[config.mk]
export PLATFORM = asap7
export DESIGN_NAME = decode_stage_flat
export DESIGN_NICKNAME = d
export VERILOG_FILES = /design/src/rtl/decode_stage_if.sv /design/src/rtl/decode_stage.sv /design/src/flat_wrapper.sv
export SDC_FILE = /design/constraint.sdc
export NUM_CORES = 1
export LEC_CHECK = 0
export ABC_CLOCK_PERIOD_IN_PS = 325
export BUFFER_PORTS_ARGS = -buffer_cell BUFx4_ASAP7_75t_R
export CORE_UTILIZATION = 25
export CORNER = TC
export DETAILED_ROUTE_END_ITERATION = 16
export HOLD_SLACK_MARGIN = 2.0
export PLACE_DENSITY_LB_ADDON = 0.08
export SYNTH_ARGS = -nofsm -noshare
export SYNTH_HDL_FRONTEND = slang
export SYNTH_SLANG_ARGS = --single-unit
[constraint.sdc]
# times in ps, capacitances in fF
create_clock -name clk -period 325 [get_ports clk]
set_input_delay 16.25 -clock clk [delete_from_list [all_inputs] [get_ports clk]]
set_output_delay 16.25 -clock clk [all_outputs]
set_load 3 [all_outputs]
[src/rtl/decode_stage_if.sv]
// decode_stage_if: fetch-side and execute-side handshake bundle of the decode stage.
interface decode_stage_if #(parameter int PC_W = 32);
  logic            in_valid;
  logic            in_ready;
  logic [31:0]     in_instr;
  logic [PC_W-1:0] in_pc;
  logic            out_valid;
  logic            out_ready;
  logic [PC_W-1:0] out_pc;
  logic [12:0]     out_ctrl;
  logic [4:0]      out_shamt;
  logic [4:0]      out_rs;
  logic [4:0]      out_rt;
  logic [4:0]      out_rd;
  logic [15:0]     out_imm16;
  modport master (
    output in_valid, in_instr, in_pc, out_ready,
    input  in_ready, out_valid, out_pc, out_ctrl, out_shamt, out_rs, out_rt, out_rd, out_imm16
  );
  modport slave (
    input  in_valid, in_instr, in_pc, out_ready,
    output in_ready, out_valid, out_pc, out_ctrl, out_shamt, out_rs, out_rt, out_rd, out_imm16
  );
endinterface

[src/rtl/decode_stage.sv]
// decode_stage: instruction queue with valid/ready on both sides, decoding the head word into control signals.
module decode_stage #(
  parameter int IQ_DEPTH  = 4,
  parameter int PC_W      = 32,
  parameter int LUI_SHAMT = 16
) (
  input  logic                            clk,
  input  logic                            reset,
  input  logic                            flush,
  decode_stage_if.slave                   bus,
  output logic [$clog2(IQ_DEPTH+1)-1:0]   count
);
  localparam int AW = $clog2(IQ_DEPTH);
  localparam int CW = $clog2(IQ_DEPTH + 1);
  localparam logic [3:0] ALUFN_ADD  = 4'd1;
  localparam logic [3:0] ALUFN_SUB  = 4'd2;
  localparam logic [3:0] ALUFN_AND  = 4'd3;
  localparam logic [3:0] ALUFN_OR   = 4'd4;
  localparam logic [3:0] ALUFN_XOR  = 4'd5;
  localparam logic [3:0] ALUFN_NOR  = 4'd6;
  localparam logic [3:0] ALUFN_SLL  = 4'd7;
  localparam logic [3:0] ALUFN_SRL  = 4'd8;
  localparam logic [3:0] ALUFN_SRA  = 4'd9;
  localparam logic [3:0] ALUFN_ROTR = 4'd10;

  logic [PC_W+31:0] mem [IQ_DEPTH];
  logic [AW-1:0]    rd_ptr, wr_ptr;
  logic             push, pop;
  logic [31:0]      w;
  logic [5:0]       op, fn;
  logic [3:0]       alu_fn;
  logic             legal, ld_st, wsrc, mw, a1, a2, reg_wr;

  assign bus.in_ready  = count < CW'(IQ_DEPTH);
  assign bus.out_valid = count != '0;
  assign push = bus.in_valid & bus.in_ready;
  assign pop  = bus.out_valid & bus.out_ready;

  always_ff @(posedge clk or posedge reset)
    if (reset) begin
      rd_ptr <= '0;
      wr_ptr <= '0;
      count  <= '0;
    end else if (flush) begin
      rd_ptr <= '0;
      wr_ptr <= '0;
      count  <= '0;
    end else begin
      if (push) wr_ptr <= wr_ptr + 1'b1;
      if (pop) rd_ptr <= rd_ptr + 1'b1;
      count <= count + CW'(push) - CW'(pop);
    end

  // Storage is deliberately left out of reset; outputs are ignored while out_valid=0.
  always_ff @(posedge clk)
    if (push) mem[wr_ptr] <= {bus.in_pc, bus.in_instr};

  assign w          = mem[rd_ptr][31:0];
  assign bus.out_pc = mem[rd_ptr][PC_W+31:32];
  assign op         = w[31:26];
  assign fn         = w[5:0];
  assign ld_st      = op[5:4] == 2'b10;
  assign wsrc       = w[31:29] == 3'b100;
  assign mw         = w[31:29] == 3'b101;
  assign a2         = w[31:29] == 3'b001;
  assign a1         = (op == 6'd0 && fn[5:3] == 3'd0) || op == 6'd15;

  always_comb begin
    alu_fn = '0;
    legal  = 1'b1;
    if (op == 6'd0)
      case (fn)
        6'd0, 6'd4:   alu_fn = ALUFN_SLL;
        6'd2, 6'd6:   alu_fn = w[21] ? ALUFN_ROTR : ALUFN_SRL;
        6'd3, 6'd7:   alu_fn = ALUFN_SRA;
        6'd32, 6'd33: alu_fn = ALUFN_ADD;
        6'd34, 6'd35: alu_fn = ALUFN_SUB;
        6'd36:        alu_fn = ALUFN_AND;
        6'd37:        alu_fn = ALUFN_OR;
        6'd38:        alu_fn = ALUFN_XOR;
        6'd39:        alu_fn = ALUFN_NOR;
        default:      legal  = 1'b0;
      endcase
    else
      case (op)
        6'd8, 6'd9: alu_fn = ALUFN_ADD;
        6'd12:      alu_fn = ALUFN_AND;
        6'd13:      alu_fn = ALUFN_OR;
        6'd14:      alu_fn = ALUFN_XOR;
        6'd15:      alu_fn = ALUFN_SLL;
        default: begin
          alu_fn = ld_st ? ALUFN_ADD : 4'd0;
          legal  = ld_st;
        end
      endcase
  end

  assign reg_wr        = legal & (op == 6'd0 | a2 | wsrc);
  assign bus.out_ctrl  = {reg_wr, wsrc, op != 6'd0, a1, a2, legal & mw, w[31:28] != 4'b0011,
                          alu_fn, ~legal, op == 6'd15};
  assign bus.out_shamt = op == 6'd15 ? 5'(LUI_SHAMT) : w[10:6];
  assign bus.out_rs    = w[25:21];
  assign bus.out_rt    = w[20:16];
  assign bus.out_rd    = w[15:11];
  assign bus.out_imm16 = w[15:0];
endmodule

[src/flat_wrapper.sv]
// flat-port wrapper written by rule: the top's interface ports become plain ports
module decode_stage_flat 
#(
  parameter int IQ_DEPTH  = 4,
  parameter int PC_W      = 32,
  parameter int LUI_SHAMT = 16
)
  (clk, reset, flush, count, bus_in_valid, bus_in_instr, bus_in_pc, bus_out_ready, bus_in_ready, bus_out_valid, bus_out_pc, bus_out_ctrl, bus_out_shamt, bus_out_rs, bus_out_rt, bus_out_rd, bus_out_imm16);
  decode_stage_if #(.PC_W(PC_W)) bus_i ();
  input  logic clk;
  input  logic reset;
  input  logic flush;
  output logic [$clog2(IQ_DEPTH+1)-1:0] count;
  input wire logic [$bits(bus_i.in_valid)-1:0] bus_in_valid;
  input wire logic [$bits(bus_i.in_instr)-1:0] bus_in_instr;
  input wire logic [$bits(bus_i.in_pc)-1:0] bus_in_pc;
  input wire logic [$bits(bus_i.out_ready)-1:0] bus_out_ready;
  output wire logic [$bits(bus_i.in_ready)-1:0] bus_in_ready;
  output wire logic [$bits(bus_i.out_valid)-1:0] bus_out_valid;
  output wire logic [$bits(bus_i.out_pc)-1:0] bus_out_pc;
  output wire logic [$bits(bus_i.out_ctrl)-1:0] bus_out_ctrl;
  output wire logic [$bits(bus_i.out_shamt)-1:0] bus_out_shamt;
  output wire logic [$bits(bus_i.out_rs)-1:0] bus_out_rs;
  output wire logic [$bits(bus_i.out_rt)-1:0] bus_out_rt;
  output wire logic [$bits(bus_i.out_rd)-1:0] bus_out_rd;
  output wire logic [$bits(bus_i.out_imm16)-1:0] bus_out_imm16;
  assign bus_i.in_valid = bus_in_valid;
  assign bus_i.in_instr = bus_in_instr;
  assign bus_i.in_pc = bus_in_pc;
  assign bus_i.out_ready = bus_out_ready;
  assign bus_in_ready = bus_i.in_ready;
  assign bus_out_valid = bus_i.out_valid;
  assign bus_out_pc = bus_i.out_pc;
  assign bus_out_ctrl = bus_i.out_ctrl;
  assign bus_out_shamt = bus_i.out_shamt;
  assign bus_out_rs = bus_i.out_rs;
  assign bus_out_rt = bus_i.out_rt;
  assign bus_out_rd = bus_i.out_rd;
  assign bus_out_imm16 = bus_i.out_imm16;
  decode_stage #(.IQ_DEPTH(IQ_DEPTH), .PC_W(PC_W), .LUI_SHAMT(LUI_SHAMT)) u_core (.clk(clk), .reset(reset), .flush(flush), .bus(bus_i), .count(count));
endmodule
==> summary.md, run 1 <==
| Metric | Value |
|---|---|
| Status | complete, but fails checks |
| Failing checks | setup timing |
| Mapped Area | 175 um^2 |
| Placed inst area | 199 um^2 |
| Initial DRC Count | 243 |
| # clock sinks | 263 |
| FF-to-FF path depth | 7 |
| Worst r2r dst | u_core.mem[3][59] |
| Synth warn | 1 |
| I/O Buffers | 154 |
| Top-count cell post-synth | AO21x1 |
| CP delay by family, top | simple AND/OR/NAND/NOR gates |
| Avg Vias per Cell | 6.19 |
| Final instance area | 235 um^2 |
| Critical Path Sink Type | output pin |
| Core area | 692 um^2 |
| Root Driver | BUFx8 |
| Chip height | 28.4 um |
| Final ANT Viol Nets | 0 |
| DRC violations left | 0 |
| Share of layout cells above drive strength 1 | 0.422 |
| Critical Path Max Stage Delay | 68 ps |
| CTS buffer count | 18 |
| Hold path startpoint | bus_in_pc[15] |
| Worst setup margin | -107 ps |
| Crit start category | register |
| Initial Utilization | 0.253 |
| Clock skew | 6.97 ps |
| Post-route insts no fill | 2079 |
| Most frequent cell on the critical path | BUFx6f |
| Highest clock rate | 2310 MHz |
| Rows | 97 |
| DP HPWL | 2870 um |
| CP Buf/Inv Count | 3 |
| Async S/R FF share, synth | 0.0266 |
| Synth unique cells | 32 |
| Tmin final | 432 ps |
| Clk Latency, worst-skew pair | 88 ps |
| Crit-path cells | BUFx3 -> NAND2x2 -> OA211x2 -> OR4x1 -> OR5x1 -> BUFx6f -> NOR3x2 -> OA21x2 -> BUFx6f |
| TritonCTS clock tree | built |
| Worst Hold Endpoint | u_core.mem[3][47] |
| Yosys reg bits | 263 |
| Global route overflow | 0 |
| Layout Nets | 1894 |
| Dominant synthesized flop cell | DFFHQNx1 |
| Final Hold Vio Count | 0 |
| Reg-to-reg startpoint | u_core.count[2] |
| Global router's overall resource usage | 0.0641 |
| Crit path max fanout | 4 |
| Least-Margin Pin Slew | 138 ps |
| Hold Path Class | in2reg |
| Critical path type | reg2out |
| Number of global-route vias before repair | 12.4k |
| Vias | 12.9k |
| Die area | 809 um^2 |
| Drt total wl | 4520 um |
| GPL Wtd Cong | 0.519 |
| Reg clk slew, reported paths | 15 ps |
| Commonest cells in the synthesized netlist | AO21x1, DFFHQNx1, NOR2x1 |
| Post-Synthesis Cells | 1375 |
| Hold Path Cell Cnt | 5 |
| Boundary Pins | 155 |
| First-pass GRT wire length | 6630 um |
| Top-area cell type share of the netlist area | 0.427 |
| 1st-pass router iterations | 3 |
| Htree depth | 1 |
| Worst endpoint required time | 309 ps |
| Dpl cells | 1752 |
| WP data arrival | 416 ps |
| Fin. max-slew vios | 0 |
| Post-place setup slack | -17.7 ps |
| Period utilization | 1.33 |
| ANT cells | 0 |
| Synthesized area per cell | 0.127 um^2 |
| Clk buf depth | 3 |
| Static leakage | 217 nW |
| Largest net degree at the start of global routing | 61 |
| Largest cells by area after synthesis | DFFHQNx1, AO21x1, NOR2x1 |
| Slowest CP cell | DFFASRHQNx1 |
| DR WL/cell | 2.17 um |
| Max-Cap Viols | 0 |
| Power, Total | 6.24 mW |
| Worst relative slew slack | 0.568 |
| Die extent in x | 28.4 um |
| RSZ-0062 raised after global routing | yes |
| Synth-to-Final Area Change | 34.5% |
| Pwr dens | 26500 nW/um^2 |
| Flop2flop setup slack | 24 ps |
| Maximum vdd drop | 0.00793 V |
| Endpoints failing setup | 81 |
| Post-synthesis sequential area ratio | 0.442 |
| Cell taking the most area after synthesis | DFFHQNx1 |
| Total negative slack | -5386 ps |
[area by class of cell]
cell class,count,area [um^2]
Fill cell,3375,456
Inverter,91,4.16
Clock buffer,29,6.87
Tap cell,243,7.09
Sequential cell,263,77.3
Timing Repair Buffer,532,52.1
Clock inverter,3,0.510
Multi-Input combinational cell,911,86.8
Tie cell,7,0.306
[worst max path at each step]
stage	from	endpoint	slack, ps	cells past startpoint
final	u_core.rd_ptr[0]	bus_out_ctrl[12]	-107	9
after floorplan	u_core.rd_ptr[0]	bus_out_ctrl[12]	-20	9
after detailed placement	u_core.rd_ptr[0]	bus_out_ctrl[12]	-18	10
after global routing	u_core.rd_ptr[0]	bus_out_ctrl[12]	-122	9
after global placement	u_core.rd_ptr[0]	bus_out_ctrl[12]	-16	10
after CTS	u_core.rd_ptr[0]	bus_out_ctrl[12]	-115	10
[flip-flops by register name, summed over array words and instances (netlist names)]
signal,flops
u_core.count,3
u_core.wr_ptr,2
u_core.rd_ptr,2
u_core.mem,256
[kinds of logic (layout without fill, tap and decap cells)]
logic type,count (synthesis),after routing,share of synthesized area
other,1,7,0.000250
buffers and inverters,200,655,0.0702
and+or+nand+nor,439,439,0.222
AOI/OAI and AO/OA,466,466,0.260
adders and majority gates,2,2,0.00192
DFF,263,263,0.442
xor gates and xnor gates,4,4,0.00367
[placed cells by master, fill, tap and decap left out, drive strengths merged, types with 2 or more instances in the layout]
cell type | synthesis | final
XOR2 | 2 | 2
OAI21 | 57 | 57
BUF | 109 | 561
OR3 | 6 | 6
AND2 | 25 | 25
OR2 | 59 | 59
XNOR2 | 2 | 2
NOR2 | 253 | 253
OA21 | 9 | 9
AOI21 | 11 | 11
AND3 | 9 | 9
OA211 | 72 | 72
AO21 | 312 | 312
OR4 | 3 | 3
INV | 91 | 93
TIEHI | 1 | 7
NOR3 | 2 | 2
NAND2 | 78 | 78
DFFASRHQN | 7 | 7
DFFHQN | 256 | 256
AND4 | 3 | 3
OAI22 | 3 | 3
[metrics by stage]
step / utilization / hold slack (ps)
6_report: 0.340 / 11.2
3_5_place_dp: 0.288 / 41.5
4_1_cts: 0.328 / 2.90
5_1_grt: 0.340 / 6.63
2_1_floorplan: - / 9.83
3_3_place_gp: 0.288 / 41.2
[tightest hold or removal path, cell delays in order]
cell,delay [ps]
BUFx2,15
BUFx2,17
BUFx4,24
BUFx2,21
AO21x1,21
[layer usage]
| metal | global-route usage | wire (um) |
|---|---|---|
| M7 | 0 | 0 |
| M6 | 0 | 0 |
| M5 | 0.0130 | 130 |
| M4 | 0.0125 | 175 |
| M3 | 0.129 | 2130 |
| M2 | 0.157 | 2090 |
[power breakdown]
part | leakage [nW] | internal (mW) | switching, mW | total (mW)
logic | 147 | 1.83 | 1.36 | 3.19
registers | 59.8 | 1.87 | 0.386 | 2.25
clock network | 10.8 | 0.439 | 0.364 | 0.803
[repair_timing]
action	in CTS	in global routing
endpoints found under the hold margin	270	0
pin swaps	1	36
setup endpoints to repair	82	81
setup buffers	0	9
cloned	0	15
hold buffers	271	0
resized for setup	28	184
Note: power is estimated with default switching activity, not from simulation.
==> run 2, diff against run 1 <==
ABC_CLOCK_PERIOD_IN_PS = 350   (was 325)
clock period = 350 ps   (was 325 ps; I/O delays follow)
==> summary.md, run 2 (same netlist as run 1, synthesis figures left out) <==
| Metric | Value |
|---|---|
| Status | complete, but fails checks |
| Failing checks | setup timing |
| WP data arrival | 420 ps |
| TritonCTS clock tree | built |
| Slowest CP cell | DFFASRHQNx1 |
| Avg Vias per Cell | 6.20 |
| Die extent in x | 28.4 um |
| FF+latch area | 77.3 um^2 |
| Initial DRC Count | 200 |
| Clk Latency, worst-skew pair | 88 ps |
| Reg with most FFs | u_core.mem |
| Highest clock rate | 2290 MHz |
| Root Driver | BUFx8 |
| Initial Utilization | 0.253 |
| Largest regs | u_core.mem: 256 flops, u_core.count: 3 flops |
| ANT cells | 0 |
| Synth-to-Final Area Change | 30.7% |
| Layout Nets | 1851 |
| Fin. max-slew vios | 0 |
| RSZ-0062 raised after global routing | yes |
| Power, Total | 5.60 mW |
| First-pass GRT wire length | 6520 um |
| Critical path type | reg2out |
| Clock skew | 6.88 ps |
| Max reg flops | 256 |
| Critical Path Max Stage Delay | 64 ps |
| Final Hold Vio Count | 0 |
| Commonest non-fill, non-tap cell in the layout | AO21x1 |
| Rows | 97 |
| Final core area utilization | 0.330 |
| Multi-input gate area | 86.7 um^2 |
| I/O Buffers | 154 |
| Worst relative slew slack | 0.454 |
| Endpoints failing setup | 78 |
| Max-Cap Viols | 0 |
| Die area | 809 um^2 |
| Largest net degree at the start of global routing | 76 |
| DRC violations left | 0 |
| Most frequent cells in the layout | AO21x1, BUFx2, DFFHQNx1 |
| Critical Path Sink Type | output pin |
| Core area | 692 um^2 |
| Worst endpoint required time | 333 ps |
| Worst setup margin | -87.1 ps |
| Reg clk slew, reported paths | 16 ps |
| Worst hold margin | 6.81 ps |
| Crit start category | register |
| Clk buf depth | 3 |
| Hold Path Class | in2async |
| Global route overflow | 0 |
| Drt total wl | 4290 um |
| GPL Wtd Cong | 0.528 |
| # clock sinks | 263 |
| FILL cells | 3393 |
| Share of layout cells above drive strength 1 | 0.405 |
| Global router's overall resource usage | 0.0632 |
| Maximum vdd drop | 0.00657 V |
| DP HPWL | 2720 um |
| DR WL/cell | 2.11 um |
| CTS buffer count | 18 |
| Final ANT Viol Nets | 0 |
| Period utilization | 1.25 |
| Static leakage | 205 nW |
| Boundary Pins | 155 |
| Crit-path cells | BUFx3 -> BUFx6f -> OA211x2 -> OR4x1 -> OR5x1 -> BUFx3 -> OAI21x1 -> OA21x2 -> BUFx6f |
| Crit path max fanout | 7 |
| Vias | 12.6k |
| Number of global-route vias before repair | 12.2k |
| Least-Margin Pin Slew | 175 ps |
| Htree depth | 1 |
| 1st-pass router iterations | 3 |
| Chip height | 28.4 um |
| Total negative slack | -3213 ps |
| Pwr dens | 24500 nW/um^2 |
| Tmin final | 437 ps |
run 2: timing repair:
action                                  4_1_cts  5_1_grt
setup buffers                                 3        8
pin swaps                                     4       45
gates resized for setup                      32      107
gates cloned                                  0        4
hold buffers                                268        0
endpoints found under the setup margin       79       81
hold endpoints to repair                    270        0
run 2: metrics by stage:
| step | instance area, um^2 | instances | setup WS, ps |
|---|---|---|---|
| floorplan | 175 | 1381 | -0.364 |
| global placement | 196 | 1721 | -0.902 |
| detailed placement | 196 | 1721 | -5.11 |
| CTS | 224 | 2023 | -100 |
| global route | 228 | 2035 | -103 |
| finish | 228 | 2035 | -87.1 |
run 2: power by group:
part | leakage [nW] | internal, mW | switching (mW)
sequential | 59.8 | 1.73 | 0.360
clock | 10.8 | 0.408 | 0.336
combinational | 134 | 1.55 | 1.21
run 2: layer usage:
layer  global-route usage  up-vias  wire length (um)
M1                      -     5312                 -
M2                  0.156     6864              1980
M7                      0        -                 0
M3                  0.126      332              1990
M4                 0.0129      114               190
M5                 0.0124        0               125
M6                      0        0                 0
run 2: path summary, 6_finish.rpt:
kind / start / end / slack [ps] / cells after the start
max in group asynchronous: reset / u_core.rd_ptr[1] / 320 / 6
min in group clk: flush / u_core.wr_ptr[1] / 11 / 6
hold reg to reg: u_core.mem[1][54] / u_core.mem[1][54] / 66 / 2
setup reg to reg: u_core.rd_ptr[0] / u_core.rd_ptr[1] / 36 / 8
hold / removal: reset / u_core.count[0] / 7 / 6
setup / recovery: u_core.rd_ptr[0] / bus_out_ctrl[12] / -87 / 9
run 2: final cells by class:
class / count / area share
well taps: 243 / 0.0310
inverters: 91 / 0.0182
repair buffers: 489 / 0.200
tie cells: 7 / 0.00134
clock buffers: 29 / 0.0303
clock inverters: 2 / 0.000957
multi-input cells: 911 / 0.379
flip-flops and latches: 263 / 0.338
run 2: worst max-delay path, delay by kind of cell, from the launching register on:
kind	cells	cell delay [ps]
simple gates	2	106
flops	1	64
compound gates	3	64
buf+inv	4	95
==> run 3, diff against run 2 <==
ABC_CLOCK_PERIOD_IN_PS = 370   (was 350)
clock period = 370 ps   (was 350 ps; I/O delays follow)
==> summary.md, run 3 (same netlist as run 1, synthesis figures left out) <==
| Metric | Value |
|---|---|
| Final ANT Viol Nets | 0 |
| Hold Path Class | in2async |
| Worst endpoint required time | 352 ps |
| Chip height | 28.4 um |
| Rows | 97 |
| Final instance area | 225 um^2 |
| Largest net degree at the start of global routing | 81 |
| Critical Path Sink Type | output pin |
| Final core area utilization | 0.326 |
| Critical path type | reg2out |
| Fin. max-slew vios | 0 |
| Synth-to-Final Area Change | 29.0% |
| Most frequent cell on the critical path | BUFx6f |
| Htree depth | 1 |
| Boundary Pins | 155 |
| I/O Buffers | 154 |
| Worst relative slew slack | 0.403 |
| Period utilization | 1.20 |
| CP delay by family, top | simple AND/OR/NAND/NOR gates |
| Total negative slack | -2851 ps |
| Reg clk slew, reported paths | 16 ps |
| Largest regs | u_core.mem: 256 flops, u_core.count: 3 flops |
| Worst setup margin | -73.0 ps |
| Root Driver | BUFx8 |
| Failing checks | setup timing |
| Die area | 809 um^2 |
| M4 routed WL | 210 um |
| Maximum vdd drop | 0.00790 V |
| Avg Vias per Cell | 6.28 |
| Least-Margin Pin Slew | 191 ps |
| Slowest CP cell | DFFASRHQNx1 |
| Post-route insts no fill | 2019 |
| Wl on M2 | 2010 um |
| CTS buffer count | 18 |
| Initial Utilization | 0.253 |
| Core area | 692 um^2 |
| M3 wire len | 1990 um |
| Global router's overall resource usage | 0.0638 |
| Max reg flops | 256 |
| Number of global-route vias before repair | 12.2k |
| Crit path max fanout | 8 |
| WP data arrival | 424 ps |
| 1st-pass router iterations | 3 |
| Final Hold Vio Count | 0 |
| Dpl cells | 1715 |
| Drt total wl | 4350 um |
| First-pass GRT wire length | 6570 um |
| Static leakage | 197 nW |
| Vias | 12.7k |
| Die extent in x | 28.4 um |
| Endpoints failing setup | 67 |
| Reg with most FFs | u_core.mem |
| TritonCTS clock tree | built |
| Max-Cap Viols | 0 |
| Tmin final | 443 ps |
| Highest clock rate | 2260 MHz |
| Layout Nets | 1835 |
| Commonest non-fill, non-tap cell in the layout | AO21x1 |
| Crit-path cells | BUFx6f -> BUFx6f -> NAND2x1 -> OA211x2 -> OR4x1 -> OR5x1 -> BUFx3 -> OAI21x1 -> OA21x2 -> BUFx6f |
| # clock sinks | 263 |
| Clk Latency, worst-skew pair | 88 ps |
| RSZ-0062 raised after global routing | yes |
| Pwr dens | 23200 nW/um^2 |
| CP Buf/Inv Count | 4 |
| Placed inst area | 195 um^2 |
| Global route overflow | 0 |
| Crit start category | register |
| DRC violations left | 0 |
| Initial DRC Count | 233 |
| Status | complete, but fails checks |
| Clock skew | 6.87 ps |
| FILL cells | 3396 |
| Most frequent cells in the layout | AO21x1, BUFx2, DFFHQNx1 |
| Clk buf depth | 3 |
| GPL Wtd Cong | 0.536 |
| DP HPWL | 2800 um |
| Share of layout cells above drive strength 1 | 0.404 |
| DR WL/cell | 2.15 um |
| Critical Path Max Stage Delay | 62 ps |
| ANT cells | 0 |
## run 3: layout make-up
cell class | count | area [um^2] | area share
sequential | 263 | 77.3 | 0.343
inverter | 91 | 4.10 | 0.0182
multi-input combinational | 911 | 87.2 | 0.387
clock inverter | 1 | 0.0729 | 0.000323
timing repair buffer | 473 | 41.9 | 0.186
clock buffer | 30 | 7.49 | 0.0332
tap | 243 | 7.09 | 0.0314
tie | 7 | 0.306 | 0.00136
## run 3: where the power goes
| group | internal [mW] | total, mW | switching [mW] | leakage, nW |
|---|---|---|---|---|
| sequential | 1.64 | 1.99 | 0.347 | 59.8 |
| clock | 0.420 | 0.738 | 0.318 | 11.5 |
| combinational | 1.38 | 2.50 | 1.12 | 126 |
## run 3: metrics by stage
step	worst slack (ps)	total power, mW	hold WS [ps]
4_1_cts	-80.2	5.26	2.12
6_report	-73.0	5.23	5.87
2_1_floorplan	5.79	3.72	12.1
3_3_place_gp	1.47	4.28	42.0
3_5_place_dp	-0.275	4.28	42.0
5_1_grt	-90.7	5.44	2.64
## run 3: routing by layer
layer	vias up	track usage	share of wire
M7	-	0	0
M6	0	0	0
M5	0	0.0139	0.030
M4	128	0.0125	0.048
M3	361	0.126	0.46
M2	6909	0.158	0.46
M1	5280	-	-
## run 3: final timing paths
kind	startpoint	endpoint	slack, ps	depth (start not counted)
setup reg to reg	u_core.wr_ptr[1]	u_core.mem[2][55]	56	6
hold / removal	reset	u_core.count[0]	6	6
max in group asynchronous	reset	u_core.rd_ptr[1]	342	6
setup / recovery	u_core.rd_ptr[0]	bus_out_ctrl[12]	-73	10
hold reg to reg	u_core.mem[1][54]	u_core.mem[1][54]	66	2
min in group clk	flush	u_core.wr_ptr[1]	10	6
## run 3: tightest hold or removal path, cell delays in order
cell	delay, ps
BUFx2	15
BUFx2	17
BUFx4	24
BUFx2	18
INVx1	7
BUFx2	27
## run 3: what timing repair did
action / CTS / global route
setup endpoints to repair: 76 / 77
pin swaps: 25 / 37
setup buffers: 5 / 0
hold buffers: 268 / 0
endpoints found under the hold margin: 270 / 0
resized for setup: 69 / 7
